This design was run with modified .lib files in place of the original ASAP7 PDK's. Gate delays, capacitances and power were changed (see the excerpt below), so these are not the results of the original ASAP7. The PDK's .lef, .gds and wire RC files are unchanged.

--- config.mk ---
export PLATFORM = asap7
export DESIGN_NAME = pkt_write_arbiter
export DESIGN_NICKNAME = d
export VERILOG_FILES = /design/src/rtl/pkt_arb_pkg.sv /design/src/rtl/rr_pick.sv /design/src/rtl/pkt_write_arbiter.sv
export SDC_FILE = /design/constraint.sdc
export NUM_CORES = 1
export LEC_CHECK = 0
export BUFFER_PORTS_ARGS = -buffer_cell BUFx3_ASAP7_75t_R
export CAP_MARGIN = 15
export CORE_AREA = 1 1 42.2 42.4
export CORNER = TC
export CTS_CLUSTER_DIAMETER = 25
export CTS_CLUSTER_SIZE = 40
export DETAILED_ROUTE_END_ITERATION = 8
export DIE_AREA = 0 0 43.2 43.4
export PLACE_DENSITY_LB_ADDON = 0.12
export SLEW_MARGIN = 25
export SYNTH_ARGS = -nofsm -noshare
export SYNTH_HDL_FRONTEND = slang
export SYNTH_HIERARCHICAL = 1
export SYNTH_MINIMUM_KEEP_SIZE = 0
export SYNTH_SLANG_ARGS = --single-unit
export TC_NLDM_LIB_FILES = /design/modified/asap7sc7p5t_AO_RVT_TT_nldm_211120.lib /design/modified/asap7sc7p5t_INVBUF_RVT_TT_nldm_220122.lib /design/modified/asap7sc7p5t_OA_RVT_TT_nldm_211120.lib /design/modified/asap7sc7p5t_SIMPLE_RVT_TT_nldm_211120.lib /design/modified/asap7sc7p5t_SEQ_RVT_TT_nldm_220123.lib
--- constraint.sdc ---
# times in ps, capacitances in fF
create_clock -name clk -period 3780 [get_ports clk]
set_clock_uncertainty 5 [all_clocks]
set_input_delay 378 -clock clk [delete_from_list [all_inputs] [get_ports clk]]
set_output_delay 378 -clock clk [all_outputs]
set_load 0.5 [all_outputs]
--- src/rtl/pkt_arb_pkg.sv ---
`default_nettype none
//==============================================================================
// Module   : pkt_arb_pkg
// Desc     : Shared state encoding and index-width helper for the write arbiter
// Revision : 1.0 - initial release
//==============================================================================
package pkt_arb_pkg;

    typedef enum logic [1:0] {
        ST_IDLE = 2'd0,
        ST_ARB  = 2'd1,
        ST_XFER = 2'd2
    } arb_state_t;

    function automatic int idx_w(input int n);
        return (n > 1) ? $clog2(n) : 1;
    endfunction

endpackage
`default_nettype wire

--- src/rtl/rr_pick.sv ---
`default_nettype none
//==============================================================================
// Module   : rr_pick
// Desc     : Round-robin one-hot picker; search begins one past i_ptr and wraps
// Revision : 1.0 - initial release
//==============================================================================
module rr_pick
    import pkt_arb_pkg::*;
#(
    parameter int N  = 16,
    parameter int IW = idx_w(N)
) (
    input  logic [N-1:0]  i_req,
    input  logic [IW-1:0] i_ptr,
    output logic [N-1:0]  o_gnt,
    output logic [IW-1:0] o_gnt_idx
);

    logic [IW:0]   w_sum;
    logic [IW-1:0] w_idx;
    logic          w_found;

    // i_ptr < N and offset <= N, so one conditional subtract gives the modulo
    always_comb begin
        o_gnt     = '0;
        o_gnt_idx = '0;
        w_found   = 1'b0;
        w_sum     = '0;
        w_idx     = '0;
        for (int off = 1; off <= N; off++) begin
            w_sum = {1'b0, i_ptr} + (IW+1)'(off);
            if (w_sum >= (IW+1)'(N)) begin
                w_sum = w_sum - (IW+1)'(N);
            end
            w_idx = w_sum[IW-1:0];
            if (!w_found && i_req[w_idx]) begin
                w_found      = 1'b1;
                o_gnt[w_idx] = 1'b1;
                o_gnt_idx    = w_idx;
            end
        end
    end

endmodule
`default_nettype wire

--- src/rtl/pkt_write_arbiter.sv ---
`default_nettype none
//==============================================================================
// Module   : pkt_write_arbiter
// Desc     : N-port packet arbiter (strict priority or WRR) with registered output
// Revision : 1.0 - initial release
//==============================================================================
module pkt_write_arbiter
    import pkt_arb_pkg::*;
#(
    parameter int NUM_PORTS    = 16,
    parameter int DATA_WIDTH   = 64,
    parameter int PRIO_WIDTH   = 3,
    parameter int WEIGHT_WIDTH = 4
) (
    input  logic                               clk,
    input  logic                               rst,
    input  logic                               sp0_wrr1,
    input  logic [NUM_PORTS-1:0]               vld,
    input  logic [NUM_PORTS-1:0]               sop,
    input  logic [NUM_PORTS-1:0]               eop,
    input  logic [NUM_PORTS*DATA_WIDTH-1:0]    data_in_p,
    input  logic [NUM_PORTS*PRIO_WIDTH-1:0]    prio_in_p,
    input  logic [NUM_PORTS*WEIGHT_WIDTH-1:0]  weight_in_p,
    input  logic                               out_ready,
    output logic [NUM_PORTS-1:0]               ready,
    output logic                               out_vld,
    output logic                               out_sop,
    output logic                               out_eop,
    output logic [DATA_WIDTH-1:0]              out_data,
    output logic [$clog2(NUM_PORTS)-1:0]       out_port,
    output logic                               busy
);

    localparam int C_IW = idx_w(NUM_PORTS);

    logic [DATA_WIDTH-1:0]   w_data   [NUM_PORTS];
    logic [PRIO_WIDTH-1:0]   w_prio   [NUM_PORTS];
    logic [WEIGHT_WIDTH-1:0] w_weight [NUM_PORTS];

    for (genvar gi = 0; gi < NUM_PORTS; gi++) begin : g_unpack
        assign w_data[gi]   = data_in_p[gi*DATA_WIDTH +: DATA_WIDTH];
        assign w_prio[gi]   = prio_in_p[gi*PRIO_WIDTH +: PRIO_WIDTH];
        assign w_weight[gi] = weight_in_p[gi*WEIGHT_WIDTH +: WEIGHT_WIDTH];
    end

    arb_state_t              r_state, w_state_nxt;
    logic [C_IW-1:0]         r_last, r_gnt;
    logic [NUM_PORTS-1:0]    r_gnt_oh;
    logic                    r_lock_wrr;
    logic [WEIGHT_WIDTH-1:0] r_credit [NUM_PORTS];
    logic                    r_out_vld, r_out_sop, r_out_eop;
    logic [DATA_WIDTH-1:0]   r_out_data;
    logic [C_IW-1:0]         r_out_port;

    logic [NUM_PORTS-1:0]    w_req, w_sp_cand, w_wrr_cand, w_cand, w_pick_oh;
    logic [PRIO_WIDTH-1:0]   w_max_prio;
    logic [C_IW-1:0]         w_pick_idx;
    logic                    w_any, w_reload, w_can_take, w_xfer;

    // SP candidates are the requesters at the top priority level; WRR needs credit
    always_comb begin
        w_req      = vld & sop;
        w_max_prio = '0;
        w_sp_cand  = '0;
        w_wrr_cand = '0;
        for (int i = 0; i < NUM_PORTS; i++) begin
            if (w_req[i] && (w_prio[i] > w_max_prio)) begin
                w_max_prio = w_prio[i];
            end
        end
        for (int i = 0; i < NUM_PORTS; i++) begin
            w_sp_cand[i]  = w_req[i] && (w_prio[i] == w_max_prio);
            w_wrr_cand[i] = w_req[i] && (r_credit[i] != '0);
        end
        w_cand = sp0_wrr1 ? w_wrr_cand : w_sp_cand;
    end

    rr_pick #(
        .N  (NUM_PORTS),
        .IW (C_IW)
    ) u_rr_pick (
        .i_req     (w_cand),
        .i_ptr     (r_last),
        .o_gnt     (w_pick_oh),
        .o_gnt_idx (w_pick_idx)
    );

    assign w_any      = |w_pick_oh;
    assign w_reload   = (r_state == ST_ARB) && sp0_wrr1 && (|w_req) && !(|w_wrr_cand);
    assign w_can_take = (r_state == ST_XFER) && (out_ready || !r_out_vld);
    assign w_xfer     = w_can_take && vld[r_gnt];

    always_comb begin
        w_state_nxt = r_state;
        unique case (r_state)
            ST_IDLE: if (|w_req) w_state_nxt = ST_ARB;
            ST_ARB:  w_state_nxt = w_any ? ST_XFER : ST_IDLE;
            ST_XFER: if (w_xfer && eop[r_gnt]) w_state_nxt = ST_IDLE;
            default: w_state_nxt = ST_IDLE;
        endcase
    end

    always_ff @(posedge clk) begin
        if (!rst) begin
            r_state    <= ST_IDLE;
            r_last     <= C_IW'(NUM_PORTS-1);
            r_gnt      <= '0;
            r_gnt_oh   <= '0;
            r_lock_wrr <= 1'b0;
            for (int i = 0; i < NUM_PORTS; i++) r_credit[i] <= w_weight[i];
            r_out_vld  <= 1'b0;
            r_out_sop  <= 1'b0;
            r_out_eop  <= 1'b0;
            r_out_data <= '0;
            r_out_port <= '0;
        end else begin
            r_state <= w_state_nxt;
            if ((r_state == ST_ARB) && w_any) begin
                r_last     <= w_pick_idx;
                r_gnt      <= w_pick_idx;
                r_gnt_oh   <= w_pick_oh;
                r_lock_wrr <= sp0_wrr1;
            end
            // Credits are spent once per WRR packet, when its last beat moves
            if (w_reload) begin
                for (int i = 0; i < NUM_PORTS; i++) r_credit[i] <= w_weight[i];
            end else if (w_xfer && eop[r_gnt] && r_lock_wrr) begin
                r_credit[r_gnt] <= r_credit[r_gnt] - WEIGHT_WIDTH'(1);
            end
            if (w_xfer) begin
                r_out_vld  <= 1'b1;
                r_out_sop  <= sop[r_gnt];
                r_out_eop  <= eop[r_gnt];
                r_out_data <= w_data[r_gnt];
                r_out_port <= r_gnt;
            end else if (out_ready) begin
                r_out_vld <= 1'b0;
                r_out_sop <= 1'b0;
                r_out_eop <= 1'b0;
            end
        end
    end

    assign ready    = w_can_take ? r_gnt_oh : '0;
    assign busy     = (r_state == ST_XFER);
    assign out_vld  = r_out_vld;
    assign out_sop  = r_out_sop;
    assign out_eop  = r_out_eop;
    assign out_data = r_out_data;
    assign out_port = r_out_port;

endmodule
`default_nettype wire
--- asap7_excerpts/config.mk ---
# Excerpt of asap7/config.mk
# A value set with ?= is a default, which the design's own settings replace.
export DONT_USE_CELLS          = *x1p*_ASAP7* *xp*_ASAP7*
export DONT_USE_CELLS          += SDF* ICG*
export MIN_ROUTING_LAYER       ?= M2
export MIN_CLK_ROUTING_LAYER   ?= M4
export MAX_ROUTING_LAYER       ?= M7
--- asap7_excerpts/tech.lef ---
# Excerpt of asap7/lef/asap7_tech_1x_201209.lef
LAYER M2
  TYPE ROUTING ;
  DIRECTION HORIZONTAL ;
  WIDTH 0.018 ;
  PITCH 0.045 0.036 ;
END M2
LAYER M3
  TYPE ROUTING ;
  DIRECTION VERTICAL ;
  PITCH 0.036 ;
  WIDTH 0.018 ;
END M3
LAYER M4
  TYPE ROUTING ;
  DIRECTION HORIZONTAL ;
  PITCH 0.048 ;
  WIDTH 0.024 ;
END M4
LAYER M5
  TYPE ROUTING ;
  DIRECTION VERTICAL ;
  PITCH 0.048 ;
  WIDTH 0.024 ;
END M5
LAYER M6
  TYPE ROUTING ;
  DIRECTION HORIZONTAL ;
  PITCH 0.064 ;
  WIDTH 0.032 ;
END M6
LAYER M7
  TYPE ROUTING ;
  DIRECTION VERTICAL ;
  PITCH 0.064 ;
  WIDTH 0.032 ;
  TYPE ROUTING ;
  DIRECTION VERTICAL ;
END M7
# Excerpt of asap7/lef/asap7sc7p5t_28_R_1x_220121a.lef
SITE asap7sc7p5t
  CLASS CORE ;
  SIZE 0.054 BY 0.270 ;
END asap7sc7p5t
--- asap7_excerpts/setRC.tcl ---
# Excerpt of asap7/setRC.tcl
# Resistance in kohm and capacitance in fF, per um of wire. Final timing uses extracted values instead.
set_layer_rc -layer M2 -resistance 4.62311E-02 -capacitance 1.84542E-01
set_layer_rc -layer M3 -resistance 3.63251E-02 -capacitance 1.53955E-01
set_layer_rc -layer M4 -resistance 2.03083E-02 -capacitance 1.89434E-01
set_layer_rc -layer M5 -resistance 1.93005E-02 -capacitance 1.71593E-01
set_layer_rc -layer M6 -resistance 1.18619E-02 -capacitance 1.76146E-01
set_layer_rc -layer M7 -resistance 1.25311E-02 -capacitance 1.47030E-01
set_wire_rc -signal -resistance 3.23151E-02 -capacitance 1.73323E-01
set_wire_rc -clock -resistance 5.13971E-02 -capacitance 1.44549E-01
--- asap7_excerpts/modified/cells.lib ---
/* modified .lib (not the original values) */
/* Excerpt of the modified library that the flow read. It holds, for a selection of cell families,
   the type with the most instances after synthesis (run 1). It also covers part of the worst setup
   path after layout (run 1). Delay tables are given for some arcs of that path, cut to the rows and
   columns near its slews and loads. Where several tables fit an arc's edges, the slowest sets its
   delay; tables that set no delay on this path are left out. The other tables are samples, cut to
   their first index points. Units and nominal conditions, the same in each file, are given once.
   Other cells, attributes and tables are omitted. */
/* /design/modified/asap7sc7p5t_AO_RVT_TT_nldm_211120.lib (modified) */
library (asap7sc7p5t_AO_RVT_TT_nldm_211120) {
  delay_model : table_lookup;
  capacitive_load_unit (1,ff);
  leakage_power_unit : "1pW";
  time_unit : "1ps";
  voltage_unit : "1V";
  input_threshold_pct_fall : 50;
  input_threshold_pct_rise : 50;
  nom_voltage : 0.7;
  output_threshold_pct_fall : 50;
  output_threshold_pct_rise : 50;
  slew_lower_threshold_pct_fall : 10;
  slew_lower_threshold_pct_rise : 10;
  slew_upper_threshold_pct_fall : 90;
  slew_upper_threshold_pct_rise : 90;
  lu_table_template (delay_template_7x7_x1) {
    variable_1 : input_net_transition;
    variable_2 : total_output_net_capacitance;
  }
  cell (AO32x1_ASAP7_75t_R) {
    area : 0.11664;
    pin (Y) {
      direction : output;
      function : "(A1 * A2 * A3) + (B1 * B2)";
      timing () {
        related_pin : "B1";
        timing_sense : positive_unate;
        timing_type : combinational;
        when : "(A1 * A2 * !A3 * B2)";
        cell_fall (delay_template_7x7_x1) {
          index_1 ("80, 160");
          index_2 ("0.72, 1.44");
          values ( \
            "56.7963, 60.9676", \
            "72.8828, 77.3647" \
          );
        }
      }
    }
    pin (A1) {
      direction : input;
      capacitance : 0.617951;
    }
    pin (A2) {
      direction : input;
      capacitance : 0.512753;
    }
    pin (A3) {
      direction : input;
      capacitance : 0.572352;
    }
    pin (B1) {
      direction : input;
      capacitance : 0.544953;
    }
    pin (B2) {
      direction : input;
      capacitance : 0.493394;
    }
  }
  cell (AOI21x1_ASAP7_75t_R) {
    area : 0.11664;
    leakage_power () {
      value : 104.106;
    }
    pin (Y) {
      direction : output;
      function : "(!A1 * !B) + (!A2 * !B)";
    }
    pin (A1) {
      direction : input;
      capacitance : 1.3684;
    }
    pin (A2) {
      direction : input;
      capacitance : 1.18485;
    }
    pin (B) {
      direction : input;
      capacitance : 1.39528;
    }
  }
}
/* /design/modified/asap7sc7p5t_INVBUF_RVT_TT_nldm_220122.lib (modified) */
library (asap7sc7p5t_INVBUF_RVT_TT_nldm_211120) {
  lu_table_template (delay_template_7x7_x1) {
    variable_1 : input_net_transition;
    variable_2 : total_output_net_capacitance;
  }
  cell (BUFx2_ASAP7_75t_R) {
    area : 0.0729;
    leakage_power () {
      value : 185.539;
    }
    pin (Y) {
      direction : output;
      function : "A";
    }
    pin (A) {
      direction : input;
      capacitance : 0.438109;
    }
  }
  cell (BUFx6f_ASAP7_75t_R) {
    area : 0.1458;
    pin (Y) {
      direction : output;
      function : "A";
      timing () {
        related_pin : "A";
        timing_sense : positive_unate;
        timing_type : combinational;
        cell_rise (delay_template_7x7_x1) {
          index_1 ("40, 80, 160");
          index_2 ("5.76, 11.52, 23.04");
          values ( \
            "55.7409, 64.5303, 80.8877", \
            "69.9134, 78.8557, 95.2342", \
            "88.7687, 98.1663, 114.599" \
          );
        }
      }
    }
    pin (A) {
      direction : input;
      capacitance : 0.986353;
    }
  }
  cell (INVx1_ASAP7_75t_R) {
    area : 0.04374;
    leakage_power () {
      value : 35.2996;
    }
    pin (Y) {
      direction : output;
      function : "!A";
      timing () {
        related_pin : "A";
        timing_sense : negative_unate;
        timing_type : combinational;
        cell_rise (delay_template_7x7_x1) {
          index_1 ("5, 10");
          index_2 ("0.72, 1.44");
          values ( \
            "12.5019, 17.8127", \
            "15.7458, 21.0248" \
          );
        }
      }
    }
    pin (A) {
      direction : input;
      capacitance : 0.570334;
    }
  }
}
/* /design/modified/asap7sc7p5t_OA_RVT_TT_nldm_211120.lib (modified) */
library (asap7sc7p5t_OA_RVT_TT_nldm_211120) {
  lu_table_template (delay_template_7x7_x1) {
    variable_1 : input_net_transition;
    variable_2 : total_output_net_capacitance;
  }
  power_lut_template (power_template_7x7_x1) {
    variable_1 : input_transition_time;
    variable_2 : total_output_net_capacitance;
  }
  cell (OA211x2_ASAP7_75t_R) {
    area : 0.11664;
    leakage_power () {
      value : 164.784;
    }
    pin (Y) {
      direction : output;
      function : "(A1 * B * C) + (A2 * B * C)";
      internal_power () {
        related_pin : "C";
        when : "(!A1 * A2 * B)";
        rise_power (power_template_7x7_x1) {
          index_1 ("5, 10, 20");
          index_2 ("1.44, 2.88, 5.76");
          values ( \
            "0.226239, 0.233671, 0.243165", \
            "0.22387, 0.231468, 0.241615", \
            "0.222182, 0.229198, 0.238735" \
          );
        }
      }
    }
    pin (A1) {
      direction : input;
      capacitance : 0.453926;
    }
    pin (A2) {
      direction : input;
      capacitance : 0.480724;
    }
    pin (B) {
      direction : input;
      capacitance : 0.366245;
    }
    pin (C) {
      direction : input;
      capacitance : 0.376142;
    }
  }
  cell (OA21x2_ASAP7_75t_R) {
    area : 0.10206;
    pin (Y) {
      direction : output;
      function : "(A1 * B) + (A2 * B)";
      timing () {
        related_pin : "A1";
        timing_sense : positive_unate;
        timing_type : combinational;
        cell_rise (delay_template_7x7_x1) {
          index_1 ("40, 80");
          index_2 ("1.44, 2.88, 5.76");
          values ( \
            "55.9288, 62.5109, 73.8486", \
            "69.5834, 76.3424, 87.7981" \
          );
        }
      }
    }
    pin (A1) {
      direction : input;
      capacitance : 0.515856;
    }
    pin (A2) {
      direction : input;
      capacitance : 0.543949;
    }
    pin (B) {
      direction : input;
      capacitance : 0.532568;
    }
  }
}
/* /design/modified/asap7sc7p5t_SIMPLE_RVT_TT_nldm_211120.lib (modified) */
library (asap7sc7p5t_SIMPLE_RVT_TT_nldm_211120) {
  lu_table_template (delay_template_7x7_x1) {
    variable_1 : input_net_transition;
    variable_2 : total_output_net_capacitance;
  }
  power_lut_template (power_template_7x7_x1) {
    variable_1 : input_transition_time;
    variable_2 : total_output_net_capacitance;
  }
  cell (AND3x1_ASAP7_75t_R) {
    area : 0.08748;
    leakage_power () {
      value : 116.882;
    }
    pin (Y) {
      direction : output;
      function : "(A * B * C)";
      timing () {
        related_pin : "B";
        timing_sense : positive_unate;
        timing_type : combinational;
        cell_fall (delay_template_7x7_x1) {
          index_1 ("80, 160");
          index_2 ("11.52, 23.04");
          values ( \
            "78.4846, 121.478", \
            "89.7527, 132.751" \
          );
        }
      }
    }
    pin (A) {
      direction : input;
      capacitance : 0.636935;
    }
    pin (B) {
      direction : input;
      capacitance : 0.597256;
    }
    pin (C) {
      direction : input;
      capacitance : 0.596473;
    }
  }
  cell (NAND2x1_ASAP7_75t_R) {
    area : 0.08748;
    leakage_power () {
      value : 62.9525;
    }
    pin (Y) {
      direction : output;
      function : "(!A) + (!B)";
      internal_power () {
        related_pin : "B";
        rise_power (power_template_7x7_x1) {
          index_1 ("5, 10, 20");
          index_2 ("0.72, 1.44, 2.88");
          values ( \
            "0.137665, 0.143142, 0.147577", \
            "0.13225, 0.13654, 0.141503", \
            "0.126892, 0.130156, 0.135102" \
          );
        }
      }
    }
    pin (A) {
      direction : input;
      capacitance : 1.11891;
    }
    pin (B) {
      direction : input;
      capacitance : 1.11907;
    }
  }
  cell (NAND3x1_ASAP7_75t_R) {
    area : 0.16038;
    pin (Y) {
      direction : output;
      function : "(!A) + (!B) + (!C)";
      timing () {
        related_pin : "B";
        timing_sense : negative_unate;
        timing_type : combinational;
        cell_rise (delay_template_7x7_x1) {
          index_1 ("20, 40");
          index_2 ("1.44, 2.88, 5.76");
          values ( \
            "34.191, 43.9155, 63.0754", \
            "45.606, 56.3065, 75.5693" \
          );
        }
      }
    }
    pin (A) {
      direction : input;
      capacitance : 1.46175;
    }
    pin (B) {
      direction : input;
      capacitance : 1.42417;
    }
    pin (C) {
      direction : input;
      capacitance : 1.36504;
    }
  }
  cell (NOR2x1_ASAP7_75t_R) {
    area : 0.08748;
    leakage_power () {
      value : 51.6996;
    }
    pin (Y) {
      direction : output;
      function : "(!A * !B)";
      timing () {
        related_pin : "B";
        timing_sense : negative_unate;
        timing_type : combinational;
        cell_rise (delay_template_7x7_x1) {
          index_1 ("20, 40");
          index_2 ("0.72, 1.44");
          values ( \
            "14.8563, 19.1485", \
            "18.9675, 24.7008" \
          );
        }
      }
    }
    pin (A) {
      direction : input;
      capacitance : 1.12152;
    }
    pin (B) {
      direction : input;
      capacitance : 1.13924;
    }
  }
  cell (OR3x1_ASAP7_75t_R) {
    area : 0.08748;
    leakage_power () {
      value : 107.677;
    }
    pin (Y) {
      direction : output;
      function : "(A) + (B) + (C)";
    }
    pin (A) {
      direction : input;
      capacitance : 0.526443;
    }
    pin (B) {
      direction : input;
      capacitance : 0.492225;
    }
    pin (C) {
      direction : input;
      capacitance : 0.49248;
    }
  }
  cell (OR4x1_ASAP7_75t_R) {
    area : 0.10206;
    pin (Y) {
      direction : output;
      function : "(A) + (B) + (C) + (D)";
      timing () {
        related_pin : "B";
        timing_sense : positive_unate;
        timing_type : combinational;
        cell_fall (delay_template_7x7_x1) {
          index_1 ("20, 40");
          index_2 ("1.44, 2.88");
          values ( \
            "51.1732, 59.2843", \
            "56.8643, 65.0252" \
          );
        }
      }
    }
    pin (A) {
      direction : input;
      capacitance : 0.530596;
    }
    pin (B) {
      direction : input;
      capacitance : 0.491151;
    }
    pin (C) {
      direction : input;
      capacitance : 0.487522;
    }
    pin (D) {
      direction : input;
      capacitance : 0.504836;
    }
  }
  cell (XNOR2x2_ASAP7_75t_R) {
    area : 0.16038;
    leakage_power () {
      value : 290.941;
    }
    pin (Y) {
      direction : output;
      function : "(A * B) + (!A * !B)";
      timing () {
        related_pin : "A";
        timing_sense : positive_unate;
        timing_type : combinational;
        when : "B";
        cell_rise (delay_template_7x7_x1) {
          index_1 ("5, 10, 20");
          index_2 ("1.44, 2.88");
          values ( \
            "28.6004, 33.4272", \
            "30.1084, 34.9345", \
            "33.0446, 37.8547" \
          );
        }
      }
    }
    pin (A) {
      direction : input;
      capacitance : 0.787851;
    }
    pin (B) {
      direction : input;
      capacitance : 0.761682;
    }
  }
}
/* /design/modified/asap7sc7p5t_SEQ_RVT_TT_nldm_220123.lib (modified) */
library (asap7sc7p5t_SEQ_RVT_TT_nldm_220123) {
  lu_table_template (delay_template_7x7) {
    variable_1 : input_net_transition;
    variable_2 : total_output_net_capacitance;
  }
  power_lut_template (passive_power_template_7x1) {
    variable_1 : input_transition_time;
  }
  cell (DFFHQNx1_ASAP7_75t_R) {
    area : 0.2916;
    leakage_power () {
      value : 229.737;
    }
    pin (QN) {
      direction : output;
      function : "IQN";
      timing () {
        related_pin : "CLK";
        timing_sense : non_unate;
        timing_type : rising_edge;
        cell_rise (delay_template_7x7) {
          index_1 ("5, 10");
          index_2 ("0.72, 1.44, 2.88");
          values ( \
            "76.4235, 84.3664, 97.3027", \
            "79.2364, 87.1882, 100.127" \
          );
        }
      }
    }
    pin (CLK) {
      direction : input;
      capacitance : 0.555441;
      internal_power () {
        when : "(!D * !QN)";
        fall_power (passive_power_template_7x1) {
          index_1 ("5, 10");
          values ( \
            "0.436116, 0.433508" \
          );
        }
      }
    }
    pin (D) {
      direction : input;
      capacitance : 0.653822;
    }
    ff (IQN,IQNN) {
      clocked_on : "CLK";
      next_state : "!D";
    }
  }
}
(results with the modified .lib)
* Word level (Yosys, flattened, before mapping)
Memory sizes are Yosys's and may differ from the RTL's. A register that Yosys moved wholly into a read port is not among the register bits.
Cells that the tools add are included.
** Storage, ports and cells
- Flip-flop bits (word level) :: 98
- Bits in writable memories :: 64
- Output and inout port bits :: 88
- Word-level logic and storage cells :: 482
- Memories :: 1
** Cells by class
- Add/sub/neg operators :: 33
- Order comparisons :: 66
- Equality and inequality tests :: 20
- Multiplexer cells :: 191
- Bitwise logic cells :: 33
- Reductions and logical operators :: 128
** Memories
- r_credit :: depth 16, bits a word 4, read ports 17, clocked after memory_dff 1, write ports 16, line pkt_write_arbiter.sv:50 : logic [WEIGHT_WIDTH-1:0] r_credit [NUM_PORTS];
** Operators by type and width (count)
- two-way mux 16 bit :: 18
- binary-select mux 64 bit (select 4 bit) :: 1
- OR 16 bit :: 15
- two-way mux 4 bit :: 52
- two-way mux 64 bit :: 2
- logical AND 1 bit :: 87
- greater-or-equal comparator 5 bit, second input constant :: 17
- < comparator 4 x 5 -> 1 bit, second input constant :: 17
- binary-select mux 1 bit (select 4 bit) :: 19
- subtractor 4 x 1 -> 4 bit, second input constant :: 17
- demux 1 bit (select 4 bit) :: 16
- greater-or-equal comparator 4 x 1 -> 1 bit, second input constant :: 16
- nonzero test 4 bit :: 16
- two-way mux 1 bit :: 63
- == test 3 bit :: 16
- two-way mux 3 bit :: 16
- OR reduction 16 bit :: 3
- greater-than comparator 3 bit :: 15
- adder 4 x 4 -> 5 bit, second input constant :: 8
- adder 4 x 3 -> 5 bit, second input constant :: 4
- zero test 1 bit :: 17
- AND 16 bit :: 1
- OR 1 bit :: 16
- adder 4 x 2 -> 5 bit, second input constant :: 2
- 15 further kinds :: 17

* Depth between registers and ports, before layout
Gate-level depths: netlist (run 1).
- Word-level depth :: 103
- Mapped depth :: 64
- Gate-level depth less buffers :: 55

* Cells and area by module
Netlist (run 1), hierarchy kept.
** Modules (own cells, without submodules)
- pkt_write_arbiter :: times used 1, cells each 3800, area an instance 362.678 um2, sequential area each 48.406 um2
- rr_pick :: times used 1, cells each 566, area an instance 60.726 um2, sequential area each 0.000 um2

* Worst setup path after synthesis (run 1)
No wires, ideal clock.
- Path type :: input to register
- Start :: input port prio_in_p[4]
- End :: register r_gnt_oh[14]
- Setup time :: 33.1 ps
- Data arrival time :: 3371.8 ps
- Path slack :: 370.1 ps
- Cell stages on the path :: 60
- Cells stage by stage :: BUFx2 OA211x2 OA211x2 OR5x1 AO32x2 NAND3x1 AOI221x1 OR4x1 AO21x2 NAND2x1 OA21x2 AO221x1 AND4x2 OA21x2 OA31x2 OA31x2 AOI211x1 OR5x1 (+24 left out) OA211x2 AND3x1 BUFx6f AND3x2 BUFx12f BUFx12f AO222x2 AO21x1 OR3x1 OR4x1 OR5x1 NOR2x1 OR3x1 BUFx2 BUFx2 BUFx2 AO32x1 AND2x2
** On the way
- Word-level cells in the longest chain between the ends :: 98
- Elaborated cells on any way between the ends :: 188
- Those cells by class :: order compare: 15; eq/ne: 16; mux: 79; bitwise: 15; reduce/logical: 63
** RTL lines
- from (decl) :: line pkt_write_arbiter.sv:22 : input logic [NUM_PORTS*PRIO_WIDTH-1:0] prio_in_p,
- greater-than comparator 3 bit :: line pkt_write_arbiter.sv:67 : if (w_req[i] && (w_prio[i] > w_max_prio)) begin
- logical AND 1 bit :: line pkt_write_arbiter.sv:67
- two-way mux 3 bit * :: line pkt_write_arbiter.sv:67
- greater-than comparator 3 bit :: line pkt_write_arbiter.sv:67
- logical AND 1 bit :: line pkt_write_arbiter.sv:67
- two-way mux 3 bit * :: line pkt_write_arbiter.sv:67
- greater-than comparator 3 bit :: line pkt_write_arbiter.sv:67
- logical AND 1 bit :: line pkt_write_arbiter.sv:67
- (+40 left out)
- named net w_cand[6] :: line pkt_write_arbiter.sv:55 : logic [NUM_PORTS-1:0] w_req, w_sp_cand, w_wrr_cand, w_cand, w_pick_oh;
- (+43 left out)
- logical AND 1 bit :: line rr_pick.sv:36 : if (!w_found && i_req[w_idx]) begin
- two-way mux 1 bit :: line rr_pick.sv:36
- zero test 1 bit :: line rr_pick.sv:36
- logical AND 1 bit :: line rr_pick.sv:36
- two-way mux 16 bit * :: line rr_pick.sv:36
- named net w_pick_oh[8] :: line pkt_write_arbiter.sv:55
- OR reduction 16 bit * :: line pkt_write_arbiter.sv:88 : assign w_any = |w_pick_oh;
- logical AND 1 bit * :: line pkt_write_arbiter.sv:118 : if ((r_state == ST_ARB) && w_any) begin
- to (signal assigned) :: line pkt_write_arbiter.sv:121 : r_gnt_oh <= w_pick_oh;
- to (decl) :: line pkt_write_arbiter.sv:48 : logic [NUM_PORTS-1:0] r_gnt_oh;
Mark *: on every way through the listed nets, which the timed path passes. The rest lies on a longest branch. The select of a mux whose other input is x is not followed.
A chain may end at the register's enable or synchronous reset.

* Worst setup path in the final report (run 1)
- Start :: input port vld[0]
- End :: register r_last[0]
** On the way
- Word-level cells in the longest chain between the ends :: 101
- Elaborated cells on any way between the ends :: 208
- Those cells by class :: order compare: 15; eq/ne: 16; mux: 96; bitwise: 16; reduce/logical: 65
** RTL lines
- from (decl) :: line pkt_write_arbiter.sv:18 : input logic [NUM_PORTS-1:0] vld,
- AND 16 bit * :: line pkt_write_arbiter.sv:62 : w_req = vld & sop;
- logical AND 1 bit :: line pkt_write_arbiter.sv:67
- two-way mux 3 bit :: line pkt_write_arbiter.sv:67
- greater-than comparator 3 bit :: line pkt_write_arbiter.sv:67
- logical AND 1 bit :: line pkt_write_arbiter.sv:67
- two-way mux 3 bit :: line pkt_write_arbiter.sv:67
- greater-than comparator 3 bit :: line pkt_write_arbiter.sv:67
- logical AND 1 bit :: line pkt_write_arbiter.sv:67
- (+43 left out)
- named net w_cand[0] :: line pkt_write_arbiter.sv:55
- (+43 left out)
- logical AND 1 bit :: line rr_pick.sv:36
- two-way mux 1 bit :: line rr_pick.sv:36
- zero test 1 bit :: line rr_pick.sv:36
- logical AND 1 bit :: line rr_pick.sv:36
- two-way mux 16 bit * :: line rr_pick.sv:36
- named net w_pick_oh[6] :: line pkt_write_arbiter.sv:55
- OR reduction 16 bit * :: line pkt_write_arbiter.sv:88
- logical AND 1 bit * :: line pkt_write_arbiter.sv:118
- to (signal assigned) :: line pkt_write_arbiter.sv:106 : r_last <= C_IW'(NUM_PORTS-1);
- to (signal assigned) :: line pkt_write_arbiter.sv:119 : r_last <= w_pick_idx;
- to (decl) :: line pkt_write_arbiter.sv:47 : logic [C_IW-1:0] r_last, r_gnt;
Marks and branches as above.

* Cells and area after synthesis (run 1), for the excerpt's cell types
** Instances and area
- INVx1 :: count 778, area 34.030 um2
- NAND2x1 :: count 769, area 67.272 um2
- OA211x2 :: count 680, area 79.315 um2
- OR3x1 :: count 442, area 38.666 um2
- BUFx2 :: count 375, area 27.338 um2
- AND3x1 :: count 215, area 18.808 um2
- DFFHQNx1 :: count 166, area 48.406 um2
- OA21x2 :: count 103, area 10.512 um2
- AOI21x1 :: count 99, area 11.547 um2
- NOR2x1 :: count 80, area 6.998 um2
- AO32x1 :: count 62, area 7.232 um2
- XNOR2x2 :: count 38, area 6.094 um2
- OR4x1 :: count 28, area 2.858 um2
- NAND3x1 :: count 8, area 1.283 um2
- BUFx6f :: count 6, area 0.875 um2
- other types (33) :: count 517, area 62.169 um2
- total :: count 4366, area 423.403 um2

* Cell delays on the worst setup path of the routed design (run 1)
Extracted parasitics: loads include the wires, and delays are computed at the effective capacitance, not at the whole load.
** Launch
- Path type :: input to register
- Arrival at the input port :: 378.0 ps
** Arc by arc
- BUFx3 :: arc A -> Y, edge in and out fall -> fall, input wire delay 0.1 ps, slew at the input 0.2 ps, load 8.31 fF, cell delay 48.3 ps
- NAND2x2 :: arc A -> Y, edge in and out fall -> rise, input wire delay 1.6 ps, slew at the input 50.2 ps, load 4.94 fF, cell delay 54.6 ps
- OA31x2 :: arc A3 -> Y, edge in and out rise -> rise, input wire delay 0.2 ps, slew at the input 61.2 ps, load 2.36 fF, cell delay 74.8 ps
- OA31x2 :: arc B1 -> Y, edge in and out rise -> rise, input wire delay 0.1 ps, slew at the input 31.9 ps, load 3.06 fF, cell delay 69.0 ps
- OAI21x1 :: arc A1 -> Y, edge in and out rise -> fall, input wire delay 0.3 ps, slew at the input 36.9 ps, load 3.21 fF, cell delay 38.6 ps
- AO32x2 :: arc A2 -> Y, edge in and out fall -> fall, input wire delay 0.2 ps, slew at the input 49.2 ps, load 4.09 fF, cell delay 61.3 ps
- NAND3x1 :: arc B -> Y, edge in and out fall -> rise, input wire delay 0.7 ps, slew at the input 28.5 ps, load 1.85 fF, cell delay 41.9 ps
- AOI221x1 :: arc B1 -> Y, edge in and out rise -> fall, input wire delay 0.1 ps, slew at the input 47.6 ps, load 0.64 fF, cell delay 27.6 ps
- OR4x1 :: arc B -> Y, edge in and out fall -> fall, input wire delay 0.1 ps, slew at the input 33.4 ps, load 2.07 fF, cell delay 58.5 ps
- AO21x2 :: arc A2 -> Y, edge in and out fall -> fall, input wire delay 0.1 ps, slew at the input 30.7 ps, load 5.14 fF, cell delay 44.8 ps
- NAND2x1 :: arc B -> Y, edge in and out fall -> rise, input wire delay 1.0 ps, slew at the input 29.2 ps, load 2.28 fF, cell delay 38.5 ps
- OA21x2 :: arc A1 -> Y, edge in and out rise -> rise, input wire delay 0.1 ps, slew at the input 61.2 ps, load 0.68 fF, cell delay 59.6 ps
- (+32 left out)
- AND3x1 :: arc B -> Y, edge in and out fall -> fall, input wire delay 3.0 ps, slew at the input 119.3 ps, load 12.68 fF, cell delay 86.9 ps
- AO32x1 :: arc B1 -> Y, edge in and out fall -> fall, input wire delay 3.5 ps, slew at the input 110.1 ps, load 0.56 fF, cell delay 61.9 ps
- OR4x1 :: arc D -> Y, edge in and out fall -> fall, input wire delay 0.0 ps, slew at the input 15.0 ps, load 1.32 fF, cell delay 51.6 ps
- OR3x1 :: arc B -> Y, edge in and out fall -> fall, input wire delay 0.2 ps, slew at the input 22.6 ps, load 1.97 fF, cell delay 45.8 ps
- OR4x1 :: arc D -> Y, edge in and out fall -> fall, input wire delay 0.2 ps, slew at the input 25.7 ps, load 0.51 fF, cell delay 48.3 ps
- OR5x1 :: arc E -> Y, edge in and out fall -> fall, input wire delay 0.0 ps, slew at the input 15.1 ps, load 1.37 fF, cell delay 63.4 ps
- NOR2x1 :: arc B -> Y, edge in and out fall -> rise, input wire delay 0.1 ps, slew at the input 26.0 ps, load 0.54 fF, cell delay 14.9 ps
- OR3x1 :: arc C -> Y, edge in and out rise -> rise, input wire delay 0.0 ps, slew at the input 17.0 ps, load 12.01 fF, cell delay 77.0 ps
- BUFx6f :: arc A -> Y, edge in and out rise -> rise, input wire delay 1.4 ps, slew at the input 139.7 ps, load 22.56 fF, cell delay 105.1 ps
- NOR2x1 :: arc B -> Y, edge in and out rise -> fall, input wire delay 9.7 ps, slew at the input 91.6 ps, load 1.98 fF, cell delay 37.3 ps
- AO21x1 :: arc B -> Y, edge in and out fall -> fall, input wire delay 0.1 ps, slew at the input 41.3 ps, load 1.17 fF, cell delay 36.0 ps
- NAND2x1 :: arc B -> Y, edge in and out fall -> rise, input wire delay 0.1 ps, slew at the input 16.8 ps, load 0.84 fF, cell delay 21.3 ps
** At the end point
- Data arrival time :: 3577.3 ps
- Required time :: 3914.8 ps
- Path slack :: 337.6 ps

(results with the modified .lib)
==> impl_metrics.ini, run 1 <==
[floorplan]
dieWidth_microns = 43.2
pin_count = 1276
core-area_sq_um = 1700
chipHeight_microns = 43.4
rows = 153
start_util_pct = 24.9
die_area_sq_um = 1870

[global_route]
grt_use_total_pct = 14.7
grt-ovfl-total = 0
grt_pass1_vias = 40500
grt_pass1_wl_microns = 31500
grt_max_degree = 93

[cts]
postCtsSetupBuffers = 0
clkTransAtPathRegs_ps = 35
clkLatencyLatePin_ps = 190
h-tree-depth = 4
root_buffer = BUFx8
hold_buffers = 0
cts_resized = 0
cts_sinks = 166
clk_path_buf_depth = 2
cts_tree = done
cts_buffers = 17

[cells_and_area]
mostFrequentLayoutCells = 1306 x BUFx3, 772 x INVx1, 769 x NAND2x1, 680 x OA211x2, 442 x OR3x1
final_core_util_pct = 31.7
final_net_count = 6533
num_antenna_cells = 0
syn2layout_area_growth_pct = 27.3
final_common_cell = BUFx3
layoutNonFillerInstCount = 5741
drive_gt1_share_pct = 45.5
fin_area_sq_um = 539

[worst_setup_path]
path_common_cell = OA21x2
worstPathArrival_ps = 3577
r2r_slack_ps = 2184
worst_ep_required_time_ps = 3915
worstSetupEndpointType = register
cp_max_fo = 23
slowest_delay_ps = 144
path_class = input pin to register
start_kind = input pin
cp_slowest_cell = OA211x2
ff2ff_path_depth = 20

[worst_hold_path]
min_path_type = register to register
hold_path_depth = 2

[synthesis]
yosys_most_used_dff = DFFHQNx1
syn_inst = 4366
ys_warn_count = 33
syn_area_sq_um = 423
ys_seq_area_share_pct = 11.4
synth_fp_nets = 5554
async_flop_share_pct = 0
ys_ff_latch = 166
syn_area_per_cell_sq_um = 0.0970
synth.distinct_cells = 48

[routing]
dr.pass1.iters = 5
via_per_inst = 8.13
ant_nets = 0
drt-total-wl_microns = 24100
wl_per_cell_microns = 4.20
first_iter_violations = 1312
drc_errors = 0
num_vias = 46700

[place]
post-dp-hpwl_microns = 20300
portBuffers = 1275
gp_congestion = 0.641
dpl-instance-area_sq_um = 524
dp_worst_setup_slack_ps = 213
place_inst = 5689

[sta]
rsz0062_at_grt = no
tns_ps = 0
max_freq_ghz = 0.290
worst_pin_slew_ps = 238
post-route-period-util_pct = 91.1
finalWorstSetupSlack_ps = 338
fin_crit_ps = 3442
hold_violations = 0
relSlewSlack_pct = 25.7
drv_slew = 0
setup_viol = 0

[power]
powerDensity_nw_per_um2 = 1030
vdd_drop_max_mv = 0.339
leakagePower_nw = 545

[flow_run]
max_cap_violations = 0

[run_status]
status = complete, no violations
layer usage:
| metal | wire length, microns | vias to the layer above | share of wire (%) | GRT usage, % |
|---|---|---|---|---|
| M7 | 0 | - | 0 | 0 |
| M6 | 0 | 0 | 0 | 0 |
| M5 | 2050 | 4 | 8.5 | 7.52 |
| M4 | 3310 | 962 | 14 | 9.00 |
| M3 | 10300 | 3661 | 43 | 26.5 |
| M2 | 8410 | 25000 | 35 | 30.0 |
| M1 | - | 17000 | - | - |
path summary, 6_finish.rpt:
path | to | from
max reg2reg | r_last[2]$_SDFFE_PN1P_ | r_last[1]$_SDFFE_PN1P_
max | r_last[0]$_SDFFE_PN1P_ | vld[0]
min | out_eop$_SDFFE_PN0P_ | out_eop$_SDFFE_PN0P_
min reg2reg | out_eop$_SDFFE_PN0P_ | out_eop$_SDFFE_PN0P_
Yosys cell counts (all sizes together), types with 3 or more instances:
cell | count | area share (%)
NAND3 | 8 | 0.30
AND4 | 38 | 0.92
OA33 | 4 | 0.14
AO221 | 48 | 1.7
AO222 | 25 | 1.0
OA31 | 8 | 0.41
OR5 | 14 | 0.39
OA21 | 103 | 2.5
BUF | 403 | 7.3
OA22 | 3 | 0.10
OR4 | 28 | 0.67
AND2 | 102 | 2.1
AO22 | 8 | 0.25
NOR3 | 17 | 0.64
XOR2 | 6 | 0.23
DFFHQN | 166 | 11
OAI21 | 22 | 0.61
NOR2 | 80 | 1.7
AO211 | 8 | 0.44
AO21 | 99 | 2.1
NAND2 | 771 | 16
AND5 | 7 | 0.19
AO31 | 3 | 0.17
AOI211 | 22 | 0.91
OR3 | 442 | 9.1
AOI21 | 99 | 2.7
OR2 | 33 | 0.68
AND3 | 217 | 4.5
AOI22 | 7 | 0.24
AOI221 | 3 | 0.14
AO32 | 63 | 1.7
OA211 | 680 | 19
INV | 779 | 8.1
XNOR2 | 48 | 1.9
through the flow:
stage	total power [mW]	hold WS, ps
2_1_floorplan	0.394	92.3
3_3_place_gp	0.484	96.3
3_5_place_dp	0.484	96.1
4_1_cts	0.545	96.0
5_1_grt	0.572	99.6
6_report	0.553	95.2
area by class of cell:
type	instances	area, sq um
fill	9083	1160
multi-input combinational	3018	310
timing repair buffer	1363	126
sequential	166	48.6
inverter	779	34.3
tap	383	11.2
clock buffer	17	5.31
clock inverter	15	4.39
power by group:
part           internal (mW)  total [mW]  switching [mW]
Clock                 0.0294      0.0605          0.0310
Combinational          0.200       0.432           0.232
Sequential            0.0505      0.0600         0.00954
Total                  0.280       0.553           0.273
worst max-delay path: cells and delay by family:
kind	cells	cell delay [ps]
buf+inv	2	153
compound gates	32	1898
simple gates	21	1051
xor+xnor	1	58
kinds of logic after synthesis:
logic type	Yosys count	share of synthesized area, %
DFF	166	11.4
xor gates and xnor gates	54	2.08
AOI/OAI and AO/OA	1207	34.0
and+or+nand+nor	1757	37.1
buffers and inverters	1182	15.4
state kept, by name, summed over array words and instances, names as in the netlist, named ones only:
signal	count
r_credit	64
out_eop	1
out_vld	1
out_sop	1
r_state	2
r_lock_wrr	1
r_gnt_oh	16
r_last	4
out_port	4
r_gnt	4
out_data	64
Note: power is estimated with default switching activity, not from simulation.
==> run 2, diff against run 1 <==
==> constraint.sdc (replaced) <==
# times in ps, capacitances in fF
create_clock -name clk -period 2970 [get_ports clk]
set_clock_uncertainty 5 [all_clocks]
set_input_delay 297 -clock clk [delete_from_list [all_inputs] [get_ports clk]]
set_output_delay 297 -clock clk [all_outputs]
set_load 0.5 [all_outputs]
(results with the modified .lib)
==> impl_metrics.ini, run 2 (same netlist as run 1, synthesis figures left out) <==
[run_status]
status = complete, but fails checks
violations = negative setup slack

[global_route]
grt_pass1_wl_microns = 32500
grt-ovfl-total = 0
grt_max_degree = 98
grt_pass1_vias = 41800
grt_use_total_pct = 15.3

[sta]
drv_slew = 0
finalWorstSetupSlack_ps = -3.84
setup_viol = 7
rsz0062_at_grt = yes
fin_crit_ps = 2974
fin_hold_ws_ps = 96.1
tns_ps = -15.2
hold_violations = 0
max_freq_ghz = 0.336
post-route-period-util_pct = 100
relSlewSlack_pct = 23.3
worst_pin_slew_ps = 245

[routing]
ant_nets = 0
dr.pass1.iters = 6
routedLengthm2_microns = 8790
m4WireLength_microns = 3280
drt-total-wl_microns = 25100
first_iter_violations = 1208
via_per_inst = 8.02
wl_per_cell_microns = 4.20
wl_m3_microns = 10500
drc_errors = 0
num_vias = 47900

[cts]
clk_path_buf_depth = 2
cts_buffers = 17
clkLatencyLatePin_ps = 188
cts_sinks = 166
cts_tree = done
h-tree-depth = 4
hold_buffers = 0
clkTransAtPathRegs_ps = 36
root_buffer = BUFx8

[place]
post-dp-hpwl_microns = 21200
portBuffers = 1275
gp_congestion = 0.655

[worst_setup_path]
ff2ff_path_depth = 19
crit-reg2reg-launch = r_last[1]$_SDFFE_PN1P_
cp_max_fo = 7
rr_endpoint = r_gnt_oh[13]$_SDFFE_PN0P_
worstSetupEndpointType = register
path_common_cell = OR3x1
start_kind = input pin
r2r_slack_ps = 1675
worstPathArrival_ps = 3106
path_class = input pin to register
worst_ep_required_time_ps = 3103
cp_slowest_cell = OA211x2
slowest_delay_ps = 78

[worst_hold_path]
hold_path_depth = 2
worstHoldStart = out_sop$_SDFFE_PN0P_
min_to = out_sop$_SDFFE_PN0P_
min_path_type = register to register

[floorplan]
start_util_pct = 24.9
pin_count = 1276
rows = 153
dieWidth_microns = 43.2
die_area_sq_um = 1870
chipHeight_microns = 43.4
core-area_sq_um = 1700

[cells_and_area]
final_core_util_pct = 33.2
syn2layout_area_growth_pct = 33.1
ff_latch_area_sq_um = 48.6
fill_cells = 9291
final_common_cell = BUFx3
multi_input_area_sq_um = 311
mostFrequentLayoutCells = 1494 x BUFx3, 767 x INVx1, 767 x NAND2x1, 680 x OA211x2, 441 x OR3x1
num_antenna_cells = 0
final_net_count = 6764
drive_gt1_share_pct = 48.2

[power]
vdd_drop_max_mv = 0.618
powerDensity_nw_per_um2 = 1330
leakagePower_nw = 605

[flow_run]
max_cap_violations = 0
[run 2: cell types whose count changed in the layout (fill, tap and decap cells not counted), moves of 3 or more]
cell,delta
BUFx3,+188
INVx1,-5
BUFx16f,+5
AND4x1,-4
BUFx6f,+34
AND3x4,+3
AND3x1,-6
AND4x2,+4
CKINVDCx10,-3
INVx2,+5
NOR2x1,-3
AND3x2,+6
NOR2x2,+3
[run 2: worst max path at each step]
| stage | startpoint | end | slack (ps) |
|---|---|---|---|
| 5_1_grt | sop[0] | r_last[0]$_SDFFE_PN1P_ | -43 |
| 3_3_place_gp | vld[0] | r_last[0]$_SDFFE_PN1P_ | -256 |
| 3_5_place_dp | vld[0] | r_last[0]$_SDFFE_PN1P_ | -267 |
| 4_1_cts | sop[0] | r_last[0]$_SDFFE_PN1P_ | 3 |
| 6_report | prio_in_p[2] | r_last[1]$_SDFFE_PN1P_ | -4 |
| 2_1_floorplan | sop[0] | r_lock_wrr$_SDFFE_PN0P_ | -206 |
[run 2: timing repair]
item | CTS | global route
setup buffers | 1 | 7
resized for setup | 16 | 36
pin swaps | 7 | 36
gates cloned | 5 | 3
setup endpoints to repair | 30 | 30
[run 2: power by group]
part | switching, mW | internal (mW) | total, mW | leakage, nW
clock | 0.0398 | 0.0374 | 0.0772 | 13.6
sequential | 0.0116 | 0.0642 | 0.0758 | 37.8
combinational | 0.311 | 0.286 | 0.598 | 554
[run 2: area by class of cell]
| cell class | instances | area share, % |
|---|---|---|
| Clock buffer | 17 | 0.941 |
| Clock inverter | 15 | 0.794 |
| Inverter | 779 | 6.10 |
| Multi-Input combinational cell | 3023 | 55.2 |
| Sequential cell | 166 | 8.61 |
| Tap cell | 383 | 1.98 |
| Timing Repair Buffer | 1589 | 26.3 |
[run 2: through the flow]
stage               power (mW)  instances  setup WS [ps]  cell area, sq um
finish                   0.751       5972          -3.84               564
global route             0.775       5972          -42.5               564
CTS                      0.733       5944           2.58               556
detailed placement       0.652       5907           -267               545
global placement         0.650       5898           -256               543
floorplan                0.504       4366           -206               424
[run 2: routing by layer]
layer | global-route usage [%] | share of wire [%]
M3 | 27.1 | 42
M7 | 0 | 0.012
M5 | 8.87 | 9.8
M4 | 9.23 | 13
M2 | 30.7 | 35
M6 | 0 | 0
[run 2: worst max-delay path, delay by kind of cell]
kind                   cells  cell delay, ps
AND/OR/NAND/NOR           21             899
XOR/XNOR                   1              29
buffers and inverters      7             364
AO/OA/AOI/OAI             32            1497
==> run 3, diff against run 2 <==
--- a/config.mk
+++ b/config.mk
@@ -14,6 +14,8 @@
 export DETAILED_ROUTE_END_ITERATION = 8
 export DIE_AREA = 0 0 43.2 43.4
 export PLACE_DENSITY_LB_ADDON = 0.12
+export RECOVER_POWER = 25
+export SETUP_SLACK_MARGIN = 5.0
 export SLEW_MARGIN = 25
 export SYNTH_ARGS = -nofsm -noshare
 export SYNTH_HDL_FRONTEND = slang
(results with the modified .lib)
==> impl_metrics.ini, run 3 (same netlist as run 1, synthesis figures left out) <==
[routing]
drt-total-wl_microns = 25100
first_iter_violations = 1168
ant_nets = 0
num_vias = 48000
drc_errors = 0
wl_per_cell_microns = 4.20
dr.pass1.iters = 5
via_per_inst = 8.04

[worst_setup_path]
start_kind = input pin
worst_ep_required_time_ps = 3103
worstSetupEndpointType = register
worstPathArrival_ps = 3122
cp_max_fo = 7
cp_slowest_cell = OA211x2
slowest_delay_ps = 93
path_class = input pin to register
path_common_cell = OA211x2

[floorplan]
chipHeight_microns = 43.4
core-area_sq_um = 1700
start_util_pct = 24.9
rows = 153
die_area_sq_um = 1870
pin_count = 1276
dieWidth_microns = 43.2

[power]
vdd_drop_max_mv = 0.618
leakagePower_nw = 606
p_int_uw = 389
power.net_switching_uw = 363
powerDensity_nw_per_um2 = 1330
power_switching_share_pct = 48.2
seqPwrFrac_pct = 10.1
clkPwrFrac_pct = 10.3
p_comb_share_pct = 79.7

[cts]
cts_sinks = 166
cts_tree = done
cts_buffers = 17
h-tree-depth = 4
root_buffer = BUFx8
clkLatencyLatePin_ps = 188
clkTransAtPathRegs_ps = 36
clk_path_buf_depth = 2
hold_buffers = 0

[run_status]
violations = negative setup slack
status = complete, but fails checks

[place]
dpl-instance-area_sq_um = 545
dp_worst_setup_slack_ps = -267
post-dp-hpwl_microns = 21200
gp_congestion = 0.655
portBuffers = 1275

[global_route]
grt-ovfl-total = 0
grt_pass1_wl_microns = 32500
grt_pass1_vias = 41900
grt_use_total_pct = 15.3
grt_max_degree = 98

[sta]
max_freq_ghz = 0.335
relSlewSlack_pct = 22.8
worst_pin_slew_ps = 247
setup_viol = 21
fin_crit_ps = 2989
hold_violations = 0
drv_slew = 0
tns_ps = -296
finalWorstSetupSlack_ps = -19.0
post-route-period-util_pct = 101
rsz0062_at_grt = yes

[flow_run]
max_cap_violations = 0

[cells_and_area]
final_common_cell = BUFx3
fill_cells = 9292
final_core_util_pct = 33.2
final_net_count = 6766
fin_area_sq_um = 564
num_antenna_cells = 0
syn2layout_area_growth_pct = 33.2
drive_gt1_share_pct = 48.1
mostFrequentLayoutCells = 1495 x BUFx3, 768 x NAND2x1, 767 x INVx1, 680 x OA211x2, 441 x OR3x1

[worst_hold_path]
min_path_type = register to register
## run 3: layout make-up
type                            count  area [sq um]  share of cell area, %
Multi-Input combinational cell   3023           311                   55.2
Clock inverter                     15          4.48                  0.793
Inverter                          779          34.4                   6.10
Sequential cell                   166          48.6                   8.61
Timing Repair Buffer             1591           149                   26.4
Clock buffer                       17          5.31                  0.941
Tap cell                          383          11.2                   1.98
## run 3: final timing paths
| kind | slack (ps) | depth (start not counted) | start | end |
|---|---|---|---|---|
| hold / removal | 96 | 2 | out_sop$_SDFFE_PN0P_ | out_sop$_SDFFE_PN0P_ |
| hold reg to reg | 96 | 2 | out_sop$_SDFFE_PN0P_ | out_sop$_SDFFE_PN0P_ |
| setup / recovery | -19 | 60 | prio_in_p[1] | r_last[1]$_SDFFE_PN1P_ |
| setup reg to reg | 1652 | 19 | r_last[1]$_SDFFE_PN1P_ | r_gnt_oh[13]$_SDFFE_PN0P_ |
## run 3: metal layers
metal / share of wire, % / vias up / wire length, microns / global-route usage (%)
M7: 0.012 / - / 3 / 0
M6: 0.032 / 2 / 8 / 0
M5: 9.8 / 16 / 2470 / 8.87
M4: 13 / 1017 / 3340 / 9.21
M3: 42 / 3662 / 10500 / 27.1
M2: 35 / 25800 / 8720 / 30.7
M1: - / 17500 / - / -
## run 3: worst max-delay path: cells and delay by family
kind                   cells  cell delay (ps)
AO/OA/AOI/OAI             33             1614
XOR/XNOR                   1               46
AND/OR/NAND/NOR           19              841
buffers and inverters      7              308
## run 3: what timing repair did
item,4_1_cts,5_1_grt
gates cloned,5,3
endpoints found under the setup margin,30,30
setup buffers,3,7
pin swaps,22,30
resized for setup,22,27
## run 3: per-stage QoR
| stage | hold slack, ps | cells | power, mW |
|---|---|---|---|
| floorplan | 92.3 | 4366 | 0.504 |
| global placement | 95.0 | 5898 | 0.650 |
| detailed placement | 95.8 | 5907 | 0.652 |
| CTS | 95.6 | 5946 | 0.733 |
| global route | 98.0 | 5974 | 0.776 |
| finish | 96.0 | 5974 | 0.752 |
## run 3: power groups by stage
stage,registers (mW),clock network [mW],logic (mW)
after floorplan,0.0720,0,0.433
after global placement,0.0783,0,0.571
after detailed placement,0.0782,0,0.574
after CTS,0.0759,0.0784,0.579
after global routing,0.0767,0.0805,0.618
final,0.0758,0.0772,0.599
